Note: the PDK is modified. The flow below ran on ASAP7 with modified .lib files, in which the cells' delays, pin capacitances and power were randomly rescaled. The results are therefore not those of the original ASAP7. The other PDK files (.lef, .gds, wire RC) are unchanged.

--- src/rtl/shift_reg_piso_pkg.sv ---
// Shared types and defaults for the PIPO/PISO/SIPO register family.
// State encoding and the default word width live here.
package shift_reg_piso_pkg;

    localparam int PISO_WIDTH = 4;

    typedef enum logic {
        ST_IDLE  = 1'b0,
        ST_SHIFT = 1'b1
    } state_t;

endpackage

--- src/rtl/shift_reg_piso_if.sv ---
// Parallel-in handshake and serial-out bundle for shift_reg_piso.
// slave is the PISO side, master is the upstream/downstream side.
interface shift_reg_piso_if
    import shift_reg_piso_pkg::*;
#(
    parameter int WIDTH = PISO_WIDTH
);

    logic [WIDTH-1:0] D;
    logic             in_valid;
    logic             in_ready;
    logic             out_en;
    logic             ser_out;
    logic             ser_valid;
    logic             frame_start;
    logic             frame_end;
    logic             busy;

    modport slave (
        input  D, in_valid, out_en,
        output in_ready, ser_out, ser_valid,
        output frame_start, frame_end, busy
    );

    modport master (
        output D, in_valid, out_en,
        input  in_ready, ser_out, ser_valid,
        input  frame_start, frame_end, busy
    );

endinterface

--- src/rtl/shift_reg_piso_bit_counter.sv ---
// Bit position counter, 0..WIDTH-1, saturating at the terminal count.
// Clear wins over enable so a new word always restarts at bit 0.
module bit_counter #(
    parameter  int WIDTH = 4,
    localparam int CW    = $clog2(WIDTH)
) (
    input  logic          clk,
    input  logic          reset,
    input  logic          en,
    input  logic          clr,
    output logic [CW-1:0] cnt,
    output logic          tc
);

    localparam logic [CW-1:0] LAST = CW'(WIDTH - 1);

    assign tc = (cnt == LAST);

    // count up while enabled, never past the last bit
    always_ff @(posedge clk) begin
        if (reset) begin
            cnt <= '0;
        end else if (clr) begin
            cnt <= '0;
        end else if (en && !tc) begin
            cnt <= cnt + CW'(1);
        end
    end

endmodule

--- src/rtl/shift_reg_piso.sv ---
// Parallel-in/serial-out stage fed from the PIPO register.
// Accepts a word per handshake, streams it out one bit per enabled clock.
module shift_reg_piso
    import shift_reg_piso_pkg::*;
#(
    parameter int WIDTH     = PISO_WIDTH,
    parameter bit LSB_FIRST = 1'b0
) (
    input  logic             clk,
    input  logic             reset,
    shift_reg_piso_if.slave  bus
);

    localparam int CW = $clog2(WIDTH);

    state_t           state;
    state_t           state_nx;
    logic [WIDTH-1:0] shreg;
    logic [WIDTH-1:0] load_word;
    logic [CW-1:0]    cnt;
    logic             tc;
    logic             advance;
    logic             done;
    logic             ready;
    logic             accept;
    logic             shifting;

    assign shifting = (state == ST_SHIFT);
    assign advance  = shifting && bus.out_en;
    assign done     = advance && tc;
    assign ready    = (state == ST_IDLE) || done;
    assign accept   = bus.in_valid && ready;

    bit_counter #(
        .WIDTH (WIDTH)
    ) u_cnt (
        .clk   (clk),
        .reset (reset),
        .en    (advance),
        .clr   (accept || done),
        .cnt   (cnt),
        .tc    (tc)
    );

    // bit-reverse on load so the shifter always drains from the top bit
    always_comb begin
        load_word = bus.D;
        if (LSB_FIRST) begin
            for (int i = 0; i < WIDTH; i++) begin
                load_word[i] = bus.D[WIDTH-1-i];
            end
        end
    end

    // shift register: load on accept, shift on each enabled non-final bit
    always_ff @(posedge clk) begin
        if (reset) begin
            shreg <= '0;
        end else if (accept) begin
            shreg <= load_word;
        end else if (advance && !tc) begin
            shreg <= shreg << 1;
        end
    end

    // state register
    always_ff @(posedge clk) begin
        if (reset) begin
            state <= ST_IDLE;
        end else begin
            state <= state_nx;
        end
    end

    // next state: stay in SHIFT across back-to-back words
    always_comb begin
        state_nx = state;
        unique case (state)
            ST_IDLE: begin
                if (accept) begin
                    state_nx = ST_SHIFT;
                end
            end
            ST_SHIFT: begin
                if (done) begin
                    state_nx = accept ? ST_SHIFT : ST_IDLE;
                end
            end
            default: state_nx = ST_IDLE;
        endcase
    end

    assign bus.in_ready    = ready;
    assign bus.ser_valid   = shifting;
    assign bus.ser_out     = shifting && shreg[WIDTH-1];
    assign bus.frame_start = shifting && (cnt == '0);
    assign bus.frame_end   = shifting && tc;
    assign bus.busy        = shifting;

endmodule

--- src/flat_wrapper.sv ---
// flat-port wrapper written by rule: the top's interface ports become plain ports
module shift_reg_piso_flat import shift_reg_piso_pkg::*;
#(
    parameter int WIDTH     = PISO_WIDTH,
    parameter bit LSB_FIRST = 1'b0
)
  (clk, reset, bus_D, bus_in_valid, bus_out_en, bus_in_ready, bus_ser_out, bus_ser_valid, bus_frame_start, bus_frame_end, bus_busy);
  shift_reg_piso_if #(.WIDTH(WIDTH)) bus_i ();
  input  logic clk;
  input  logic reset;
  input wire logic [$bits(bus_i.D)-1:0] bus_D;
  input wire logic [$bits(bus_i.in_valid)-1:0] bus_in_valid;
  input wire logic [$bits(bus_i.out_en)-1:0] bus_out_en;
  output wire logic [$bits(bus_i.in_ready)-1:0] bus_in_ready;
  output wire logic [$bits(bus_i.ser_out)-1:0] bus_ser_out;
  output wire logic [$bits(bus_i.ser_valid)-1:0] bus_ser_valid;
  output wire logic [$bits(bus_i.frame_start)-1:0] bus_frame_start;
  output wire logic [$bits(bus_i.frame_end)-1:0] bus_frame_end;
  output wire logic [$bits(bus_i.busy)-1:0] bus_busy;
  assign bus_i.D = bus_D;
  assign bus_i.in_valid = bus_in_valid;
  assign bus_i.out_en = bus_out_en;
  assign bus_in_ready = bus_i.in_ready;
  assign bus_ser_out = bus_i.ser_out;
  assign bus_ser_valid = bus_i.ser_valid;
  assign bus_frame_start = bus_i.frame_start;
  assign bus_frame_end = bus_i.frame_end;
  assign bus_busy = bus_i.busy;
  shift_reg_piso #(.WIDTH(WIDTH), .LSB_FIRST(LSB_FIRST)) u_core (.clk(clk), .reset(reset), .bus(bus_i));
endmodule
--- config.mk ---
export PLATFORM = asap7
export DESIGN_NAME = shift_reg_piso_flat
export DESIGN_NICKNAME = d
export VERILOG_FILES = /design/src/rtl/shift_reg_piso_pkg.sv /design/src/rtl/shift_reg_piso_if.sv /design/src/rtl/shift_reg_piso_bit_counter.sv /design/src/rtl/shift_reg_piso.sv /design/src/flat_wrapper.sv
export SDC_FILE = /design/constraint.sdc
export NUM_CORES = 1
export LEC_CHECK = 0
export BC_NLDM_LIB_FILES = /design/modified/asap7sc7p5t_AO_RVT_FF_nldm_211120.lib /design/modified/asap7sc7p5t_INVBUF_RVT_FF_nldm_220122.lib /design/modified/asap7sc7p5t_OA_RVT_FF_nldm_211120.lib /design/modified/asap7sc7p5t_SIMPLE_RVT_FF_nldm_211120.lib /design/modified/asap7sc7p5t_SEQ_RVT_FF_nldm_220123.lib
export BUFFER_PORTS_ARGS = -buffer_cell BUFx2_ASAP7_75t_R
export CAP_MARGIN = 20
export CORE_AREA = 1 1 5.1 5.3
export CORNER = BC
export DETAILED_ROUTE_END_ITERATION = 10
export DIE_AREA = 0 0 6.1 6.3
export PLACE_DENSITY = 0.68
export SYNTH_ARGS = -nofsm -noshare
export SYNTH_HDL_FRONTEND = slang
export SYNTH_HIERARCHICAL = 1
export SYNTH_MINIMUM_KEEP_SIZE = 0
export SYNTH_SLANG_ARGS = --single-unit
export TNS_END_PERCENT = 5
--- constraint.sdc ---
# times in ps, capacitances in fF
create_clock -name clk -period 189 [get_ports clk]
set_input_delay 37.8 -clock clk [delete_from_list [all_inputs] [get_ports clk]]
set_output_delay 37.8 -clock clk [all_outputs]
set_load 2 [all_outputs]
--- asap7_excerpts/config.mk ---
# Some lines of asap7/config.mk
# A value set with ?= is a default, which the design's own settings replace.
export DONT_USE_CELLS          = *x1p*_ASAP7* *xp*_ASAP7*
export DONT_USE_CELLS          += SDF* ICG*
export MIN_ROUTING_LAYER       ?= M2
export MIN_CLK_ROUTING_LAYER   ?= M4
export MAX_ROUTING_LAYER       ?= M7
--- asap7_excerpts/tech.lef ---
# Some lines of asap7/lef/asap7_tech_1x_201209.lef
LAYER M2
  TYPE ROUTING ;
  DIRECTION HORIZONTAL ;
  WIDTH 0.018 ;
  PITCH 0.045 0.036 ;
END M2
LAYER M3
  TYPE ROUTING ;
  DIRECTION VERTICAL ;
  PITCH 0.036 ;
  WIDTH 0.018 ;
END M3
LAYER M4
  TYPE ROUTING ;
  DIRECTION HORIZONTAL ;
  PITCH 0.048 ;
  WIDTH 0.024 ;
END M4
LAYER M5
  TYPE ROUTING ;
  DIRECTION VERTICAL ;
  PITCH 0.048 ;
  WIDTH 0.024 ;
END M5
LAYER M6
  TYPE ROUTING ;
  DIRECTION HORIZONTAL ;
  PITCH 0.064 ;
  WIDTH 0.032 ;
END M6
LAYER M7
  TYPE ROUTING ;
  DIRECTION VERTICAL ;
  PITCH 0.064 ;
  WIDTH 0.032 ;
  TYPE ROUTING ;
  DIRECTION VERTICAL ;
END M7
# Some lines of asap7/lef/asap7sc7p5t_28_R_1x_220121a.lef
SITE asap7sc7p5t
  CLASS CORE ;
  SIZE 0.054 BY 0.270 ;
END asap7sc7p5t
--- asap7_excerpts/setRC.tcl ---
# Some lines of asap7/setRC.tcl
# Resistance in kohm and capacitance in fF, per um of wire. Final timing uses extracted values instead.
set_layer_rc -layer M2 -resistance 4.62311E-02 -capacitance 1.84542E-01
set_layer_rc -layer M3 -resistance 3.63251E-02 -capacitance 1.53955E-01
set_layer_rc -layer M4 -resistance 2.03083E-02 -capacitance 1.89434E-01
set_layer_rc -layer M5 -resistance 1.93005E-02 -capacitance 1.71593E-01
set_layer_rc -layer M6 -resistance 1.18619E-02 -capacitance 1.76146E-01
set_layer_rc -layer M7 -resistance 1.25311E-02 -capacitance 1.47030E-01
set_wire_rc -signal -resistance 3.23151E-02 -capacitance 1.73323E-01
set_wire_rc -clock -resistance 5.13971E-02 -capacitance 1.44549E-01
--- asap7_excerpts/modified/cells.lib ---
/* Modified .lib (not the original ASAP7 values) */
/* Excerpt of the modified library that the flow read. It holds, for a selection of cell families,
   the type with the most instances after synthesis of the first run. It also covers part of the
   worst setup path after synthesis of the first run. Delay tables are given for some arcs of that
   path, cut to the rows and columns near its slews and loads. Where several tables fit an arc's
   edges, the slowest sets its delay; tables that set no delay on this path are left out. The other
   tables are samples, cut to their first index points. Units and nominal conditions, the same in
   each file, are given once. Other cells, attributes and tables are omitted. */
/* /design/modified/asap7sc7p5t_AO_RVT_FF_nldm_211120.lib (modified) */
library (asap7sc7p5t_AO_RVT_FF_nldm_211120) {
  delay_model : table_lookup;
  capacitive_load_unit (1,ff);
  leakage_power_unit : "1pW";
  time_unit : "1ps";
  voltage_unit : "1V";
  input_threshold_pct_fall : 50;
  input_threshold_pct_rise : 50;
  nom_voltage : 0.77;
  output_threshold_pct_fall : 50;
  output_threshold_pct_rise : 50;
  slew_lower_threshold_pct_fall : 10;
  slew_lower_threshold_pct_rise : 10;
  slew_upper_threshold_pct_fall : 90;
  slew_upper_threshold_pct_rise : 90;
  lu_table_template (delay_template_7x7_x1) {
    variable_1 : input_net_transition;
    variable_2 : total_output_net_capacitance;
  }
  power_lut_template (power_template_7x7_x1) {
    variable_1 : input_transition_time;
    variable_2 : total_output_net_capacitance;
  }
  cell (AO21x1_ASAP7_75t_R) {
    area : 0.08748;
    leakage_power () {
      value : 104.979;
    }
    pin (Y) {
      direction : output;
      function : "(A1 * A2) + (B)";
      max_capacitance : 46.08;
      timing () {
        related_pin : "A2";
        timing_sense : positive_unate;
        timing_type : combinational;
        cell_fall (delay_template_7x7_x1) {
          index_1 ("10, 20, 40");
          index_2 ("1.44, 2.88, 5.76");
          values ( \
            "21.4919, 26.2323, 34.9361", \
            "24.8012, 29.582, 38.2885", \
            "29.5165, 34.3456, 43.2424" \
          );
        }
      }
      internal_power () {
        related_pin : "B";
        when : "(!A1 * !A2)";
        rise_power (power_template_7x7_x1) {
          index_1 ("5, 10, 20");
          index_2 ("0.72, 1.44, 2.88");
          values ( \
            "0.123317, 0.129119, 0.13415", \
            "0.117396, 0.12217, 0.127377", \
            "0.113929, 0.118256, 0.123756" \
          );
        }
      }
    }
    pin (A1) {
      direction : input;
      capacitance : 0.601408;
    }
    pin (A2) {
      direction : input;
      capacitance : 0.615148;
    }
    pin (B) {
      direction : input;
      capacitance : 0.615429;
    }
  }
  cell (AO22x1_ASAP7_75t_R) {
    area : 0.13122;
    pin (Y) {
      direction : output;
      function : "(A1 * A2) + (B1 * B2)";
      max_capacitance : 46.08;
      timing () {
        related_pin : "B1";
        timing_sense : positive_unate;
        timing_type : combinational;
        when : "(!A1 * A2 * B2)";
        cell_fall (delay_template_7x7_x1) {
          index_1 ("5, 10, 20");
          index_2 ("0.72, 1.44, 2.88");
          values ( \
            "22.5575, 25.5421, 30.5697", \
            "24.3222, 27.3007, 32.3453", \
            "28.3034, 31.2528, 36.2276" \
          );
        }
      }
    }
    pin (A1) {
      direction : input;
      capacitance : 0.402667;
    }
    pin (A2) {
      direction : input;
      capacitance : 0.43756;
    }
    pin (B1) {
      direction : input;
      capacitance : 0.426301;
    }
    pin (B2) {
      direction : input;
      capacitance : 0.452145;
    }
  }
}
/* /design/modified/asap7sc7p5t_INVBUF_RVT_FF_nldm_220122.lib (modified) */
library (asap7sc7p5t_INVBUF_RVT_FF_nldm_211120) {
  lu_table_template (delay_template_7x7_x1) {
    variable_1 : input_net_transition;
    variable_2 : total_output_net_capacitance;
  }
  cell (BUFx3_ASAP7_75t_R) {
    area : 0.08748;
    pin (Y) {
      direction : output;
      function : "A";
      max_capacitance : 92.16;
      timing () {
        related_pin : "A";
        timing_sense : positive_unate;
        timing_type : combinational;
        cell_rise (delay_template_7x7_x1) {
          index_1 ("5, 10, 20, 40");
          index_2 ("1.44, 2.88");
          values ( \
            "11.1351, 12.7399", \
            "12.6027, 14.1865", \
            "15.1925, 16.7952", \
            "18.6211, 20.2834" \
          );
        }
      }
    }
    pin (A) {
      direction : input;
      capacitance : 0.776735;
    }
  }
  cell (BUFx6f_ASAP7_75t_R) {
    area : 0.1458;
    leakage_power () {
      value : 407.051;
    }
    pin (Y) {
      direction : output;
      function : "A";
      max_capacitance : 184.32;
      timing () {
        related_pin : "A";
        timing_sense : positive_unate;
        timing_type : combinational;
        cell_fall (delay_template_7x7_x1) {
          index_1 ("5, 10, 20");
          index_2 ("5.76, 11.52");
          values ( \
            "12.7613, 15.3924", \
            "14.3847, 17.0352", \
            "17.3613, 19.9632" \
          );
        }
      }
    }
    pin (A) {
      direction : input;
      capacitance : 1.49314;
    }
  }
  cell (INVx1_ASAP7_75t_R) {
    area : 0.04374;
    leakage_power () {
      value : 31.9639;
    }
    pin (Y) {
      direction : output;
      function : "!A";
      max_capacitance : 46.08;
      timing () {
        related_pin : "A";
        timing_sense : negative_unate;
        timing_type : combinational;
        cell_rise (delay_template_7x7_x1) {
          index_1 ("5, 10, 20");
          index_2 ("0.72, 1.44, 2.88");
          values ( \
            "4.58177, 6.32393, 9.73535", \
            "5.88563, 7.80744, 11.2035", \
            "7.73084, 10.2836, 14.3061" \
          );
        }
      }
    }
    pin (A) {
      direction : input;
      capacitance : 0.690553;
    }
  }
}
/* /design/modified/asap7sc7p5t_OA_RVT_FF_nldm_211120.lib (modified) */
library (asap7sc7p5t_OA_RVT_FF_nldm_211120) {
  lu_table_template (delay_template_7x7_x1) {
    variable_1 : input_net_transition;
    variable_2 : total_output_net_capacitance;
  }
  power_lut_template (power_template_7x7_x1) {
    variable_1 : input_transition_time;
    variable_2 : total_output_net_capacitance;
  }
  cell (OA211x2_ASAP7_75t_R) {
    area : 0.11664;
    pin (Y) {
      direction : output;
      function : "(A1 * B * C) + (A2 * B * C)";
      max_capacitance : 92.16;
      timing () {
        related_pin : "B";
        timing_sense : positive_unate;
        timing_type : combinational;
        when : "(A1 * !A2 * C)";
        cell_rise (delay_template_7x7_x1) {
          index_1 ("10, 20, 40");
          index_2 ("1.44, 2.88");
          values ( \
            "27.0961, 30.802", \
            "29.8503, 33.5569", \
            "34.1598, 37.898" \
          );
        }
      }
    }
    pin (A1) {
      direction : input;
      capacitance : 0.459991;
    }
    pin (A2) {
      direction : input;
      capacitance : 0.484856;
    }
    pin (B) {
      direction : input;
      capacitance : 0.371464;
    }
    pin (C) {
      direction : input;
      capacitance : 0.380172;
    }
  }
  cell (OAI22x1_ASAP7_75t_R) {
    area : 0.1458;
    leakage_power () {
      value : 171.712;
    }
    pin (Y) {
      direction : output;
      function : "(!A1 * !A2) + (!B1 * !B2)";
      max_capacitance : 46.08;
      internal_power () {
        related_pin : "B2";
        when : "(!A1 * A2 * !B1)";
        rise_power (power_template_7x7_x1) {
          index_1 ("5, 10");
          index_2 ("0.72, 1.44, 2.88");
          values ( \
            "0.302455, 0.303258, 0.305185", \
            "0.297272, 0.29752, 0.300905" \
          );
        }
      }
    }
    pin (A1) {
      direction : input;
      capacitance : 1.01799;
    }
    pin (A2) {
      direction : input;
      capacitance : 1.13491;
    }
    pin (B1) {
      direction : input;
      capacitance : 0.938731;
    }
    pin (B2) {
      direction : input;
      capacitance : 1.06187;
    }
  }
}
/* /design/modified/asap7sc7p5t_SIMPLE_RVT_FF_nldm_211120.lib (modified) */
library (asap7sc7p5t_SIMPLE_RVT_FF_nldm_250407) {
  lu_table_template (delay_template_7x7) {
    variable_1 : input_net_transition;
    variable_2 : total_output_net_capacitance;
  }
  cell (AND4x1_ASAP7_75t_R) {
    area : 0.10206;
    cell_leakage_power : 52.9386;
    leakage_power () {
      value : 52.9386;
    }
    pin (Y) {
      direction : output;
      function : "(A * B * C * D)";
      max_capacitance : 46.08;
      timing () {
        related_pin : "A";
        timing_sense : positive_unate;
        timing_type : combinational;
        cell_rise (delay_template_7x7) {
          index_1 ("5, 10");
          index_2 ("0.72, 1.44, 2.88");
          values ( \
            "22.8412, 26.3035, 32.1156", \
            "24.2303, 27.6911, 33.4886" \
          );
        }
      }
    }
    pin (A) {
      direction : input;
      capacitance : 0.76938;
    }
    pin (B) {
      direction : input;
      capacitance : 0.718215;
    }
    pin (C) {
      direction : input;
      capacitance : 0.71617;
    }
    pin (D) {
      direction : input;
      capacitance : 0.737166;
    }
  }
  cell (NAND2x1_ASAP7_75t_R) {
    area : 0.08748;
    cell_leakage_power : 62.7996;
    leakage_power () {
      value : 62.7996;
    }
    pin (Y) {
      direction : output;
      function : "(!A) + (!B)";
      max_capacitance : 46.08;
      timing () {
        related_pin : "A";
        timing_sense : negative_unate;
        timing_type : combinational;
        cell_rise (delay_template_7x7) {
          index_1 ("5, 10");
          index_2 ("0.72, 1.44");
          values ( \
            "8.76308, 11.0256", \
            "10.6152, 12.8913" \
          );
        }
      }
    }
    pin (A) {
      direction : input;
      capacitance : 0.927923;
    }
    pin (B) {
      direction : input;
      capacitance : 0.929273;
    }
  }
  cell (NOR2x1_ASAP7_75t_R) {
    area : 0.08748;
    cell_leakage_power : 66.9744;
    leakage_power () {
      value : 66.9744;
    }
    pin (Y) {
      direction : output;
      function : "(!A * !B)";
      max_capacitance : 46.08;
      timing () {
        related_pin : "B";
        timing_sense : negative_unate;
        timing_type : combinational;
        cell_fall (delay_template_7x7) {
          index_1 ("20, 40, 80");
          index_2 ("2.88, 5.76");
          values ( \
            "15.6103, 22.5113", \
            "20.0074, 28.5541", \
            "25.8586, 37.1815" \
          );
        }
      }
    }
    pin (A) {
      direction : input;
      capacitance : 1.39448;
    }
    pin (B) {
      direction : input;
      capacitance : 1.41336;
    }
  }
  cell (OR3x1_ASAP7_75t_R) {
    area : 0.08748;
    cell_leakage_power : 80.8154;
    leakage_power () {
      value : 80.8154;
    }
    pin (Y) {
      direction : output;
      function : "(A) + (B) + (C)";
      max_capacitance : 46.08;
      timing () {
        related_pin : "A";
        timing_sense : positive_unate;
        timing_type : combinational;
        cell_rise (delay_template_7x7) {
          index_1 ("5, 10, 20");
          index_2 ("0.72, 1.44, 2.88");
          values ( \
            "8.4877, 10.2562, 13.5709", \
            "9.68337, 11.4541, 14.7752", \
            "11.3166, 13.1128, 16.4794" \
          );
        }
      }
    }
    pin (A) {
      direction : input;
      capacitance : 0.745212;
    }
    pin (B) {
      direction : input;
      capacitance : 0.699033;
    }
    pin (C) {
      direction : input;
      capacitance : 0.736746;
    }
  }
}
/* /design/modified/asap7sc7p5t_SEQ_RVT_FF_nldm_220123.lib (modified) */
library (asap7sc7p5t_SEQ_RVT_FF_nldm_220123) {
  lu_table_template (delay_template_7x7) {
    variable_1 : input_net_transition;
    variable_2 : total_output_net_capacitance;
  }
  power_lut_template (passive_power_template_7x1) {
    variable_1 : input_transition_time;
  }
  cell (DFFHQNx1_ASAP7_75t_R) {
    area : 0.2916;
    leakage_power () {
      value : 227.554;
    }
    pin (QN) {
      direction : output;
      function : "IQN";
      max_capacitance : 46.08;
      timing () {
        related_pin : "CLK";
        timing_sense : non_unate;
        timing_type : rising_edge;
        cell_rise (delay_template_7x7) {
          index_1 ("5, 10");
          index_2 ("2.88, 5.76");
          values ( \
            "49.7635, 60.4299", \
            "51.5645, 62.2549" \
          );
        }
      }
    }
    pin (CLK) {
      direction : input;
      capacitance : 0.563771;
      internal_power () {
        when : "(!D * !QN)";
        fall_power (passive_power_template_7x1) {
          index_1 ("5, 10, 20");
          values ( \
            "0.635046, 0.62992, 0.625358" \
          );
        }
      }
    }
    pin (D) {
      direction : input;
      capacitance : 0.671058;
    }
    ff (IQN,IQNN) {
      clocked_on : "CLK";
      next_state : "!D";
    }
  }
}
(results with the modified .lib)
# Yosys cells after proc, flatten, opt, wreduce, memory -nomap -nowiden
# Cells that the tools add are included.
# classes
n_addsub,1
eq_ne,1
muxes,5
bitwise_logic,1
reduce_logical,13
# op_table
operator,n
4-bit two-way mux,2
1-bit logical AND,7
"2-bit by 1-bit adder with 2-bit output, second input constant",1
"2-bit == test, second input constant",1
2-bit zero test,1
1-bit logical OR,2
1-bit two-way mux,2
1-bit one-hot mux with 2 select lines,1
2-bit nonzero test,1
2-bit OR reduction,1
1-bit zero test,1
1-bit inverter,1
# totals
regBits,7
input_bits,8
out_inout_bits,6
elab_cells,24

# Depth between registers and ports, before layout
# Gate-level depths: netlist of the first run.
# logic_depth
word_depth,7
ltp_mapped,7
mapped_depth_nobuf,5

# By module
# The synthesis of the first run kept the hierarchy.
# modules_own_cells
module,n_inst,cells_each,area_per_inst_um2,seq_area_each_um2
shift_reg_piso,1,39,4.534,1.458
bit_counter,1,12,1.400,0.583

# Worst setup path after synthesis of the first run
# No wires, ideal clock.
# synth_path
kind,register to register
from,reg u_core.u_cnt.cnt[1]
to,reg u_core.u_cnt.cnt[0]
setup_time_ps,17.4
arrival_ps,188.3
required_time_ps,171.6
path_slack_ps,-16.7
stages_incl_launch_ff,8
path_buffers,2
synth_period_minus_slack_ps,205.7
cell_sequence,DFFHQNx1 -> NOR2x1 -> AO21x1 -> BUFx6f -> AO22x1 -> NOR2x1 -> OA211x2 -> BUFx3
# synth_between
elab_chain_cells,6
word_cells_on_any_way,8
classes_between,eq/ne (1); reduce/logical (7)
# synth_rtl
element,line,source
"start, declared",shift_reg_piso_bit_counter.sv:11,"output logic [CW-1:0] cnt,"
"start signal, assigned",shift_reg_piso_bit_counter.sv:26,cnt <= cnt + CW'(1);
2-bit == test,shift_reg_piso_bit_counter.sv:17,assign tc = (cnt == LAST);
net u_core.tc,shift_reg_piso.sv:21,logic tc;
1-bit logical AND,shift_reg_piso.sv:30,assign done = advance && tc;
1-bit logical OR,shift_reg_piso.sv:31,assign ready = (state == ST_IDLE) || done;
net bus_in_ready,flat_wrapper.sv:14,output wire logic [$bits(bus_i.in_ready)-1:0] bus_in_ready;
1-bit logical AND,shift_reg_piso.sv:32,assign accept = bus.in_valid && ready;
1-bit logical OR,shift_reg_piso.sv:40,".clr (accept || done),"
2-bit OR reduction (no source line),--,
# The timed path passes the listed nets, and every way through them passes these cells.
# A chain may end at the register's enable or synchronous reset.

# Worst setup path after layout of the first run
# layout_path
from,reg u_core.u_cnt.cnt[1]
to,out bus_in_ready
# layout_between
elab_chain_cells,3
# layout_rtl
element,line
2-bit == test,shift_reg_piso_bit_counter.sv:17
net u_core.tc,shift_reg_piso.sv:21
1-bit logical AND,shift_reg_piso.sv:30
1-bit logical OR,shift_reg_piso.sv:31
"end, declared",flat_wrapper.sv:14
# The timed path passes the listed nets, and every way through them passes these cells.

# Use of the excerpt's cells after synthesis of the first run
# synth_cells_by_type
cell,n,total_area_um2
INVx1,9,0.394
DFFHQNx1,7,2.041
AO21x1,6,0.525
OAI22x1,3,0.437
AND4x1,3,0.306
NAND2x1,3,0.262
NOR2x1,3,0.262
OR3x1,3,0.262
BUFx6f,1,0.146
AO22x1,1,0.131
OA211x2,1,0.117
BUFx3,1,0.087
other types (7),10,0.962
total,51,5.934

# Slew, load and delay along the worst setup path after synthesis of the first run
# No wires, ideal clock.
# synth_path_start
kind,register to register
launch_clk_at_ps,0.0
# synth_path_arcs
cell,pins,edge_in_out,input_transition_ps,fanout,output_load_fF,arc_delay_ps,t_out_ps
DFFHQNx1,CLK -> QN,rise -> rise,0.0,2,4.03,52.2,52.2
NOR2x1,B -> Y,rise -> fall,37.8,5,3.12,20.2,72.5
AO21x1,A2 -> Y,fall -> fall,24.1,1,1.49,25.9,98.4
BUFx6f,A -> Y,fall -> fall,14.3,6,6.75,16.1,114.5
AO22x1,B1 -> Y,fall -> fall,8.9,1,1.41,26.8,141.3
NOR2x1,B -> Y,fall -> rise,14.6,2,1.03,9.2,150.5
OA211x2,B -> Y,rise -> rise,11.8,1,0.78,25.9,176.4
BUFx3,A -> Y,rise -> rise,10.6,1,0.67,11.9,188.3
# synth_capture
arrival_ps,188.3
required_time_ps,171.6
path_slack_ps,-16.7

(results with the modified .lib)
==> metrics.txt, run 1 <==
# TYPE chip_impl_metric gauge
chip_impl_info{name="cell_with_the_most_instances_after_synthesis",value="INVx1_ASAP7_75t_R"} 1
chip_impl_info{name="clk_root_buf",value="BUFx2_ASAP7_75t_R"} 1
chip_impl_metric{name="slew_headroom",unit="%"} 89.8
chip_impl_metric{name="htree_num_levels",unit=""} 1
chip_impl_metric{name="worst_clock_skew",unit="ps"} 1.04
chip_impl_info{name="critical_path.cell_chain",value="NOR2x1, AO21x1, BUFx3, BUFx2"} 1
chip_impl_metric{name="hold_violations",unit=""} 0
chip_impl_metric{name="total_power",unit="W"} 0.000128
chip_impl_metric{name="share_of_post_route_cells_with_drive_strength_above_1",unit="%"} 43.8
chip_impl_metric{name="total_routed_wirelength",unit="µm"} 108
chip_impl_metric{name="clock_sinks",unit=""} 7
chip_impl_info{name="min-delay-path-class",value="input port to flip-flop"} 1
chip_impl_metric{name="ys_ff_latch",unit=""} 7
chip_impl_metric{name="io-pin-count",unit=""} 14
chip_impl_metric{name="rr_worst_depth",unit=""} 7
chip_impl_metric{name="syn_avg_cell_area",unit="µm²"} 0.116
chip_impl_metric{name="first_global_vias",unit=""} 484
chip_impl_metric{name="buffer_ports.inserted",unit=""} 13
chip_impl_metric{name="cp_data_required_time",unit="ps"} 151
chip_impl_metric{name="grt_max_degree",unit=""} 7
chip_impl_metric{name="cp_max_fo",unit=""} 2
chip_impl_metric{name="synthesis.instances",unit=""} 51
chip_impl_metric{name="via_count",unit=""} 494
chip_impl_metric{name="post_cts_resize_count",unit=""} 0
chip_impl_metric{name="diodes",unit=""} 0
chip_impl_metric{name="m4_length",unit="µm"} 10
chip_impl_info{name="crit_family",value="flip-flops"} 1
chip_impl_metric{name="clock_path_buffers",unit=""} 2
chip_impl_info{name="most_area_consuming_cells_after_synthesis",value="DFFHQNx1_ASAP7_75t_R, AO21x1_ASAP7_75t_R, OAI22x1_ASAP7_75t_R"} 1
chip_impl_metric{name="track_usage",unit="%"} 3.56
chip_impl_metric{name="power_density",unit="mW/mm²"} 15100
chip_impl_metric{name="crit_cells",unit=""} 4
chip_impl_metric{name="routed_via_density",unit=""} 4.80
chip_impl_metric{name="grt_first_pass_wirelength",unit="µm"} 172
chip_impl_metric{name="fin_setup_tns",unit="ps"} 0
chip_impl_metric{name="synthesis.area",unit="µm²"} 5.93
chip_impl_info{name="synth_flop_cell",value="DFFHQNx1_ASAP7_75t_R"} 1
chip_impl_metric{name="post-route-min-period",unit="ps"} 181
chip_impl_metric{name="tritoncts.num_buffers",unit=""} 3
chip_impl_info{name="rsz_0062_raised_after_global_routing",value="no"} 1
chip_impl_metric{name="max_stage_delay",unit="ps"} 49
chip_impl_metric{name="chipHeight",unit="µm"} 6.30
chip_impl_metric{name="yosys.area.top_type_share",unit="%"} 34.4
chip_impl_metric{name="hold_path_depth",unit=""} 2
chip_impl_metric{name="final_antenna_net_count",unit=""} 0
chip_impl_metric{name="floorplan.initialDensity",unit="%"} 36.2
chip_impl_info{name="critical-path-slowest-cell",value="DFFHQNx1_ASAP7_75t_R"} 1
chip_impl_metric{name="drt-wirelength-per-cell",unit="µm"} 1.05
chip_impl_metric{name="areaGrowthSynthToFinish",unit="%"} 42.3
chip_impl_metric{name="p_leak",unit="nW"} 6.62
chip_impl_metric{name="synthesis.yosys.warnings",unit=""} 34
chip_impl_metric{name="ff2ff_setup_slack",unit="ps"} 10
chip_impl_metric{name="power_report.internal_total",unit="W"} 0.0000863
chip_impl_metric{name="data_arrival_at_the_endpoint_of_the_critical_path",unit="ps"} 143
chip_impl_info{name="hold_path_startpoint",value="reset"} 1
chip_impl_metric{name="die_footprint",unit="µm²"} 38.4
chip_impl_info{name="setup.worst_path.class",value="flip-flop to output pin"} 1
chip_impl_metric{name="max-vdd-ir-drop",unit="mV"} 2.65
chip_impl_metric{name="drt_drc_violations_left",unit=""} 0
chip_impl_info{name="status",value="finished, final reports clean"} 1
chip_impl_metric{name="dpl.hpwl",unit="µm"} 88.2
chip_impl_metric{name="setup_viol_count_final",unit=""} 0
chip_impl_metric{name="gp_congestion",unit=""} 0.457
chip_impl_metric{name="worst_slew_pin_slew",unit="ps"} 32.6
chip_impl_metric{name="synth_nets",unit=""} 59
chip_impl_metric{name="fp.dieW",unit="µm"} 6.10
chip_impl_metric{name="layout_worst_path_cycle_share",unit="%"} 95.9
chip_impl_metric{name="clock_latency_late_sink",unit="ps"} 26
chip_impl_metric{name="synth-async-reset-ratio",unit="%"} 0
chip_impl_metric{name="max_cap_viol_count",unit=""} 0
chip_impl_info{name="reg2reg_from",value="u_core/u_cnt/cnt[1]"} 1
chip_impl_metric{name="detail_route.wirelength.m2",unit="µm"} 39
chip_impl_info{name="netlist_top_cells_count",value="INVx1_ASAP7_75t_R, DFFHQNx1_ASAP7_75t_R, AO21x1_ASAP7_75t_R"} 1
chip_impl_info{name="topRoutingLayerUsed",value="M5"} 1
chip_impl_info{name="endpoint_kind",value="output pin"} 1
chip_impl_metric{name="worst_setup_hold_path_clk_slew",unit="ps"} 11
chip_impl_metric{name="yosysUniqueCellTypes",unit=""} 19
chip_impl_metric{name="p_sw",unit="W"} 0.0000415
chip_impl_metric{name="final_nets",unit=""} 82
chip_impl_metric{name="drt_iter0_markers",unit=""} 7
chip_impl_metric{name="wl_m3",unit="µm"} 50
chip_impl_metric{name="pwr-share-clk",unit="%"} 32.2
chip_impl_metric{name="dr.pass1.iters",unit=""} 2
chip_impl_metric{name="power.combinational.fraction",unit="%"} 24.6
chip_impl_metric{name="grt_remaining_overflow",unit=""} 0
chip_impl_info{name="critical_path.reg2reg.endpoint",value="u_core/shreg[0]"} 1
chip_impl_metric{name="core_area",unit="µm²"} 16.4
chip_impl_metric{name="placementRows",unit=""} 15
chip_impl_info{name="worstSetupStartpointType",value="flip-flop"} 1
chip_impl_info{name="tritoncts",value="built"} 1
chip_impl_metric{name="netSwitchingFraction",unit="%"} 32.4
chip_impl_metric{name="critical_path_buf_inv_count",unit=""} 2
chip_impl_info{name="synth_area_leader_cell",value="DFFHQNx1_ASAP7_75t_R"} 1
chip_impl_metric{name="slew_violations",unit=""} 0
chip_impl_metric{name="seqPwrFrac",unit="%"} 43.2
chip_impl_metric{name="timing.fmax",unit="MHz"} 5520
chip_impl_info{name="holdPathEnd",value="u_core/bus.busy"} 1
chip_impl_metric{name="synth_seq_area_share",unit="%"} 34.4
==> worst max path at each step <==
stage / from / to / slack [ps]
global route: u_core/u_cnt/cnt[1] / bus_in_ready / 4
global placement: u_core/u_cnt/cnt[0] / u_core/shreg[0] / 17
CTS: u_core/u_cnt/cnt[0] / bus_in_ready / 4
finish: u_core/u_cnt/cnt[1] / bus_in_ready / 8
floorplan: u_core/u_cnt/cnt[1] / u_core/u_cnt/cnt[0] / -17
detailed placement: u_core/u_cnt/cnt[0] / u_core/shreg[0] / 14
==> power groups by stage <==
stage	clock network, W	registers, W	logic (W)
2_1_floorplan	0	0.0000567	0.0000209
3_3_place_gp	0	0.0000566	0.0000299
3_5_place_dp	0	0.0000566	0.0000302
6_report	0.0000411	0.0000552	0.0000314
5_1_grt	0.0000432	0.0000554	0.0000330
4_1_cts	0.0000412	0.0000552	0.0000309
==> routing by layer <==
layer,up-vias,GRT usage (%)
M1,212,-
M2,247,7.38
M3,27,6.27
M4,8,0.803
M5,0,3.16
M6,0,0
M7,-,0
==> sequential cells by signal, summed over array words and instances, names as in the netlist <==
register and count:
u_core/u_cnt/cnt 2, u_core/shreg 4, u_core/bus.busy 1
==> logic make-up after synthesis <==
family / synth area share [%]
flip-flops: 34.4
AO/OA/AOI/OAI: 24.1
buffers and inverters: 13.3
AND/OR/NAND/NOR: 28.3
==> per-stage QoR <==
stage	worst slack (ps)	cells	cell area (µm²)	hold WS, ps	utilization, %
after floorplan	-16.7	51	5.93	32.2	-
after global placement	16.6	97	7.98	49.7	48.6
after detailed placement	14.0	97	7.98	50.0	48.6
after CTS	4.30	102	8.35	21.4	50.9
after global routing	3.83	103	8.44	21.7	51.5
final	7.79	103	8.44	21.2	51.5
==> cell usage in the layout, fill, tap and decap left out, types with 2 or more instances in the layout <==
cell type,synthesis,layout
DFFHQNx1_ASAP7_75t_R,7,7
OAI22x1_ASAP7_75t_R,3,3
AND2x2_ASAP7_75t_R,3,3
NAND2x1_ASAP7_75t_R,3,3
AND4x1_ASAP7_75t_R,3,3
INVx1_ASAP7_75t_R,9,9
AO21x1_ASAP7_75t_R,6,6
AND3x1_ASAP7_75t_R,2,2
BUFx2_ASAP7_75t_R,1,17
OR3x1_ASAP7_75t_R,3,3
BUFx3_ASAP7_75t_R,1,8
NOR2x1_ASAP7_75t_R,3,3
==> area by class of cell <==
type | count | area [µm²]
Multi-Input combinational cell | 31 | 3.11
Fill cell | 108 | 7.96
Inverter | 10 | 0.481
Tap cell | 30 | 0.875
Sequential cell | 7 | 2.04
Clock buffer | 4 | 0.292
Timing Repair Buffer | 21 | 1.65
==> repair_timing <==
action                     CTS  global route
hold buffers                 0             0
setup endpoints to repair    1             1
pin swaps                    0             2
setup buffers                1             1
Note: power is estimated with default switching activity, not from simulation.
==> run 2: changes to the inputs <==
--- a/config.mk
+++ b/config.mk
@@ -12,7 +12,8 @@
 export CORNER = BC
 export DETAILED_ROUTE_END_ITERATION = 10
 export DIE_AREA = 0 0 6.1 6.3
-export PLACE_DENSITY = 0.68
+export GPL_ROUTABILITY_DRIVEN = 0
+export PLACE_DENSITY = 0.65
 export SYNTH_ARGS = -nofsm -noshare
 export SYNTH_HDL_FRONTEND = slang
 export SYNTH_HIERARCHICAL = 1
==> constraint.sdc (replaced) <==
# times in ps, capacitances in fF
create_clock -name clk -period 170 [get_ports clk]
set_input_delay 34 -clock clk [delete_from_list [all_inputs] [get_ports clk]]
set_output_delay 34 -clock clk [all_outputs]
set_load 2 [all_outputs]
(results with the modified .lib)
==> run 2 against run 1 <==
  * The run now ends with negative setup slack unresolved
  * Die area stayed put
  * Register-to-register slack lost 19 ps
  * Cell count increased by 2.9%
  * Count of clock-buffer cells in the layout did not move
  * Global-route usage is 0.40 points higher
  * Sequential power up 11%
  * Largest power group unchanged
  * Critical endpoint unchanged
  * Via count rose by 5.1%
  * Total power rose by 14%
  * Setup slack got worse by 26 ps
==> metrics.txt, run 2 (same netlist as run 1, synthesis figures left out) <==
# TYPE chip_impl_metric gauge
chip_impl_info{name="status",value="finished with violations"} 1
chip_impl_info{name="violations",value="negative setup slack"} 1
chip_impl_metric{name="largest_register_ffs",unit=""} 4
chip_impl_metric{name="final_nets",unit=""} 85
chip_impl_metric{name="die_footprint",unit="µm²"} 38.4
chip_impl_metric{name="grt_first_pass_wirelength",unit="µm"} 191
chip_impl_metric{name="drt_drc_violations_left",unit=""} 0
chip_impl_metric{name="finish.utilization",unit="%"} 55.2
chip_impl_metric{name="drt_iter0_markers",unit=""} 0
chip_impl_metric{name="placementRows",unit=""} 15
chip_impl_metric{name="clock_sinks",unit=""} 7
chip_impl_metric{name="routed_via_density",unit=""} 4.90
chip_impl_metric{name="htree_num_levels",unit=""} 1
chip_impl_metric{name="via_count",unit=""} 519
chip_impl_info{name="endpoint_kind",value="output pin"} 1
chip_impl_metric{name="post-route-min-period",unit="ps"} 188
chip_impl_info{name="tritoncts",value="built"} 1
chip_impl_metric{name="fin_setup_tns",unit="ps"} -47.8
chip_impl_metric{name="dr.pass1.iters",unit=""} 1
chip_impl_metric{name="cp_data_required_time",unit="ps"} 136
chip_impl_metric{name="grt_remaining_overflow",unit=""} 0
chip_impl_metric{name="final_antenna_net_count",unit=""} 0
chip_impl_metric{name="track_usage",unit="%"} 3.96
chip_impl_metric{name="areaGrowthSynthToFinish",unit="%"} 52.6
chip_impl_metric{name="setup_viol_count_final",unit=""} 6
chip_impl_metric{name="cp_max_fo",unit=""} 3
chip_impl_info{name="reg2reg_from",value="u_core/u_cnt/cnt[0]"} 1
chip_impl_metric{name="total_routed_wirelength",unit="µm"} 106
chip_impl_metric{name="hold_violations",unit=""} 0
chip_impl_metric{name="power_density",unit="mW/mm²"} 16100
chip_impl_metric{name="clock_latency_late_sink",unit="ps"} 26
chip_impl_info{name="most-common-layout-cells",value="BUFx2_ASAP7_75t_R, BUFx3_ASAP7_75t_R, INVx1_ASAP7_75t_R"} 1
chip_impl_info{name="hold_path_startpoint",value="reset"} 1
chip_impl_info{name="worstSetupStartpointType",value="flip-flop"} 1
chip_impl_metric{name="worst_setup_hold_path_clk_slew",unit="ps"} 11
chip_impl_metric{name="share_of_post_route_cells_with_drive_strength_above_1",unit="%"} 47.4
chip_impl_metric{name="final.setup.worst_slack",unit="ps"} -18.5
chip_impl_info{name="clk_root_buf",value="BUFx2_ASAP7_75t_R"} 1
chip_impl_metric{name="drt-wirelength-per-cell",unit="µm"} 1.00
chip_impl_metric{name="floorplan.initialDensity",unit="%"} 36.2
chip_impl_metric{name="slew_headroom",unit="%"} 90.2
chip_impl_metric{name="ff2ff_setup_slack",unit="ps"} -9
chip_impl_info{name="min-delay-path-class",value="input port to flip-flop"} 1
chip_impl_metric{name="first_global_vias",unit=""} 548
chip_impl_metric{name="timing.fmax",unit="MHz"} 5310
chip_impl_info{name="max_flop_register",value="u_core/shreg"} 1
chip_impl_metric{name="worst_clock_skew",unit="ps"} 1.12
chip_impl_metric{name="fp.dieW",unit="µm"} 6.10
chip_impl_metric{name="buffer_ports.inserted",unit=""} 13
chip_impl_metric{name="max-vdd-ir-drop",unit="mV"} 3.09
chip_impl_info{name="rsz_0062_raised_after_global_routing",value="yes"} 1
chip_impl_metric{name="dpl.hpwl",unit="µm"} 87.9
chip_impl_metric{name="diodes",unit=""} 0
chip_impl_metric{name="grt_max_degree",unit=""} 7
chip_impl_info{name="layout_commonest_cell",value="BUFx2_ASAP7_75t_R"} 1
chip_impl_metric{name="clock_path_buffers",unit=""} 2
chip_impl_metric{name="core_area",unit="µm²"} 16.4
chip_impl_metric{name="slew_violations",unit=""} 0
chip_impl_info{name="worstSetupStartpoint",value="u_core/u_cnt/cnt[0]"} 1
chip_impl_metric{name="max_cap_viol_count",unit=""} 0
chip_impl_info{name="setup.worst_path.class",value="flip-flop to output pin"} 1
chip_impl_metric{name="io-pin-count",unit=""} 14
chip_impl_metric{name="chipHeight",unit="µm"} 6.30
chip_impl_metric{name="layout_worst_path_cycle_share",unit="%"} 111
chip_impl_metric{name="p_leak",unit="nW"} 7.75
chip_impl_metric{name="tritoncts.num_buffers",unit=""} 3
chip_impl_metric{name="data_arrival_at_the_endpoint_of_the_critical_path",unit="ps"} 154
chip_impl_metric{name="worst_slew_pin_slew",unit="ps"} 31.3
run 2: final cells by class:
cell class / instances / area, µm²
Timing Repair Buffer: 24 / 2.19
Multi-Input combinational cell: 31 / 3.18
Inverter: 10 / 0.481
Tap cell: 30 / 0.875
Fill cell: 101 / 7.35
Sequential cell: 7 / 2.04
Clock buffer: 4 / 0.292
run 2: layer usage:
metal	GRT usage (%)	wire length, µm	share of wire, %
M7	0	0	0
M6	0	0	0
M5	3.92	8	7.5
M4	0.803	10	9.4
M3	7.24	49	46
M2	7.57	38	36
run 2: final timing paths:
kind	endpoint	cells after the start
worst min-delay path	u_core/bus.busy	2
worst min register to register	u_core/shreg[1]	2
worst max-delay path	bus_in_ready	5
worst max register to register	u_core/shreg[0]	7
run 2: critical path: stages, from the launching register on:
cell                  delay (ps)
DFFHQNx1_ASAP7_75t_R          52
NOR2x1_ASAP7_75t_R            13
AO21x1_ASAP7_75t_R            23
BUFx3_ASAP7_75t_R             15
BUFx6f_ASAP7_75t_R            12
BUFx6f_ASAP7_75t_R            11
run 2: through the flow:
step	cells	total power [W]	hold WS (ps)	area, µm²	setup WS [ps]
2_1_floorplan	51	0.0000863	28.4	5.93	-35.7
5_1_grt	106	0.000150	17.2	9.05	-22.6
3_3_place_gp	99	0.0000975	45.7	8.15	-1.67
6_report	106	0.000146	16.8	9.05	-18.5
3_5_place_dp	99	0.0000978	46.4	8.15	-2.28
4_1_cts	106	0.000146	16.8	9.04	-18.8
run 2: report_power, final:
group / internal [W] / switching (W) / leakage (nW)
sequential: 0.0000585 / 0.00000280 / 1.71
combinational: 0.0000181 / 0.0000204 / 5.77
clock: 0.0000220 / 0.0000239 / 0.271
total: 0.0000986 / 0.0000471 / 7.75
run 2: timing repair:
action	CTS	global route
hold buffers	0	0
pin swaps	2	2
resized for setup	10	1
hold endpoints to repair	0	0
setup endpoints to repair	2	7
setup buffers	3	0
==> run 3: changes to the inputs <==
--- a/config.mk
+++ b/config.mk
@@ -14,6 +14,7 @@
 export DIE_AREA = 0 0 6.1 6.3
 export GPL_ROUTABILITY_DRIVEN = 0
 export PLACE_DENSITY = 0.65
+export REMOVE_ABC_BUFFERS = 1
 export SYNTH_ARGS = -nofsm -noshare
 export SYNTH_HDL_FRONTEND = slang
 export SYNTH_HIERARCHICAL = 1
(results with the modified .lib)
==> run 3 against run 2 <==
  * The run still ends with negative setup slack unresolved
  * Maximum frequency rose by 1.3%
  * Design area fell by 0.48%
  * Non-clock buffer count did not move
  * Critical path type unchanged
  * Critical endpoint unchanged
  * Largest power group unchanged
==> metrics.txt, run 3 (same netlist as run 1, synthesis figures left out) <==
# TYPE chip_impl_metric gauge
chip_impl_metric{name="via_count",unit=""} 509
chip_impl_metric{name="die_footprint",unit="µm²"} 38.4
chip_impl_metric{name="max_cap_viol_count",unit=""} 0
chip_impl_metric{name="post_dp_cell_area",unit="µm²"} 8.15
chip_impl_info{name="worstSetupStartpointType",value="flip-flop"} 1
chip_impl_metric{name="final.hold.worst_slack",unit="ps"} 16.7
chip_impl_info{name="layout_commonest_cell",value="BUFx2_ASAP7_75t_R"} 1
chip_impl_metric{name="max_stage_delay",unit="ps"} 49
chip_impl_metric{name="dr.pass1.iters",unit=""} 2
chip_impl_info{name="clk_root_buf",value="BUFx2_ASAP7_75t_R"} 1
chip_impl_metric{name="first_global_vias",unit=""} 531
chip_impl_metric{name="placementRows",unit=""} 15
chip_impl_metric{name="share_of_post_route_cells_with_drive_strength_above_1",unit="%"} 48.7
chip_impl_metric{name="routed_via_density",unit=""} 4.80
chip_impl_metric{name="hold_violations",unit=""} 0
chip_impl_metric{name="max-vdd-ir-drop",unit="mV"} 2.97
chip_impl_info{name="status",value="finished with violations"} 1
chip_impl_info{name="tritoncts",value="built"} 1
chip_impl_metric{name="grt_first_pass_wirelength",unit="µm"} 193
chip_impl_metric{name="worst_clock_skew",unit="ps"} 1.13
chip_impl_info{name="crit_family",value="flip-flops"} 1
chip_impl_metric{name="track_usage",unit="%"} 4.04
chip_impl_metric{name="tritoncts.num_buffers",unit=""} 3
chip_impl_metric{name="diodes",unit=""} 0
chip_impl_info{name="rsz_0062_raised_after_global_routing",value="yes"} 1
chip_impl_metric{name="setup_viol_count_final",unit=""} 6
chip_impl_metric{name="io-pin-count",unit=""} 14
chip_impl_metric{name="fillers",unit=""} 93
chip_impl_info{name="topRoutingLayerUsed",value="M5"} 1
chip_impl_metric{name="drt_iter0_markers",unit=""} 3
chip_impl_metric{name="final_antenna_net_count",unit=""} 0
chip_impl_info{name="most-common-layout-cells",value="BUFx2_ASAP7_75t_R, BUFx3_ASAP7_75t_R, INVx1_ASAP7_75t_R"} 1
chip_impl_info{name="min-delay-path-class",value="input port to flip-flop"} 1
chip_impl_info{name="timing.critical_path.mode_cell",value="BUFx6f_ASAP7_75t_R"} 1
chip_impl_metric{name="clock_path_buffers",unit=""} 2
chip_impl_metric{name="final.setup.worst_slack",unit="ps"} -16.1
chip_impl_info{name="critical_path.cell_chain",value="NOR2x1, AO21x1, BUFx3, BUFx6f, BUFx6f"} 1
chip_impl_info{name="critical-path-slowest-cell",value="DFFHQNx1_ASAP7_75t_R"} 1
chip_impl_info{name="max_flop_register",value="u_core/shreg"} 1
chip_impl_metric{name="detail_route.wirelength.m2",unit="µm"} 39
chip_impl_info{name="setup.worst_path.class",value="flip-flop to output pin"} 1
chip_impl_metric{name="grt_remaining_overflow",unit=""} 0
chip_impl_metric{name="wl_m3",unit="µm"} 48
chip_impl_metric{name="cp_data_required_time",unit="ps"} 136
chip_impl_metric{name="cp_max_fo",unit=""} 2
chip_impl_metric{name="worst_slew_pin_slew",unit="ps"} 33.3
chip_impl_metric{name="data_arrival_at_the_endpoint_of_the_critical_path",unit="ps"} 152
chip_impl_metric{name="clock_sinks",unit=""} 7
chip_impl_metric{name="power_density",unit="mW/mm²"} 16300
chip_impl_metric{name="post-route-min-period",unit="ps"} 186
chip_impl_metric{name="total_routed_wirelength",unit="µm"} 109
chip_impl_metric{name="worst_setup_hold_path_clk_slew",unit="ps"} 11
chip_impl_metric{name="layout.cell_area.non_filler",unit="µm²"} 9.01
chip_impl_metric{name="slew_violations",unit=""} 0
chip_impl_metric{name="timing.fmax",unit="MHz"} 5370
chip_impl_metric{name="slew_headroom",unit="%"} 89.6
chip_impl_metric{name="core_area",unit="µm²"} 16.4
chip_impl_metric{name="dpl.hpwl",unit="µm"} 89.7
chip_impl_info{name="endpoint_kind",value="output pin"} 1
chip_impl_metric{name="areaGrowthSynthToFinish",unit="%"} 51.8
chip_impl_metric{name="layout_worst_path_cycle_share",unit="%"} 109
chip_impl_metric{name="grt_max_degree",unit=""} 7
chip_impl_info{name="violations",value="negative setup slack"} 1
chip_impl_metric{name="drt_drc_violations_left",unit=""} 0
chip_impl_metric{name="cts.hold.buffers_added",unit=""} 0
chip_impl_metric{name="final_nets",unit=""} 85
chip_impl_metric{name="fp.dieW",unit="µm"} 6.10
chip_impl_metric{name="p_leak",unit="nW"} 7.64
chip_impl_metric{name="chipHeight",unit="µm"} 6.30
chip_impl_metric{name="htree_num_levels",unit=""} 1
chip_impl_metric{name="buffer_ports.inserted",unit=""} 13
chip_impl_metric{name="clock_latency_late_sink",unit="ps"} 27
chip_impl_metric{name="floorplan.initialDensity",unit="%"} 36.2
chip_impl_metric{name="m4_length",unit="µm"} 11
chip_impl_metric{name="largest_register_ffs",unit=""} 4
chip_impl_metric{name="critical_path_buf_inv_count",unit=""} 3
chip_impl_metric{name="drt-wirelength-per-cell",unit="µm"} 1.03
==> run 3: cell count changes in the layout (fill, tap and decap cells not counted) <==
cell                change
BUFx3_ASAP7_75t_R       +1
INVx1_ASAP7_75t_R       -1
INVx2_ASAP7_75t_R       +1
BUFx6f_ASAP7_75t_R      -1
==> run 3: metal layers <==
layer | vias up | GRT usage, %
M1 | 218 | -
M2 | 254 | 7.17
M3 | 26 | 7.65
M4 | 11 | 1.26
M5 | 0 | 3.81
M6 | 0 | 0
M7 | - | 0
==> run 3: worst paths after layout <==
check                           slack [ps]  cells after the start              end                start
worst max register to register          -8                      7  u_core/shreg[0]  u_core/u_cnt/cnt[0]
worst max-delay path                   -16                      5     bus_in_ready  u_core/u_cnt/cnt[0]
worst min register to register          57                      2  u_core/shreg[1]      u_core/shreg[1]
worst min-delay path                    17                      2  u_core/bus.busy                reset
==> run 3: repair_timing <==
item | CTS | global route
resized for setup | 8 | 1
pin swaps | 2 | 2
setup buffers | 3 | 0
endpoints found under the setup margin | 3 | 7
gates cloned | 0 | 0
==> run 3: where the power goes <==
| part | internal [W] | total [W] | switching, W |
|---|---|---|---|
| Sequential | 0.0000585 | 0.0000614 | 0.00000285 |
| Clock | 0.0000220 | 0.0000468 | 0.0000248 |
| Combinational | 0.0000184 | 0.0000390 | 0.0000206 |
==> run 3: stage by stage <==
step / setup slack [ps] / TNS, ps / power, W / std cells / utilization [%]
final: -16.1 / -32.7 / 0.000147 / 106 / 54.9
after global routing: -20.2 / -57.3 / 0.000152 / 106 / 54.9
after CTS: -17.1 / -33.7 / 0.000148 / 106 / 54.8
after detailed placement: -3.47 / -4.12 / 0.0000977 / 99 / 49.7
after global placement: -1.51 / -1.51 / 0.0000975 / 99 / 49.7
after floorplan: -36.7 / -121 / 0.0000840 / 48 / -
==> run 3: area by class of cell <==
type / instances / area, µm² / area share (%)
multi-input cells: 31 / 3.18 / 35.3
repair buffers: 24 / 2.13 / 23.6
flip-flops and latches: 7 / 2.04 / 22.7
well taps: 30 / 0.875 / 9.71
inverters: 10 / 0.496 / 5.50
clock buffers: 4 / 0.292 / 3.24
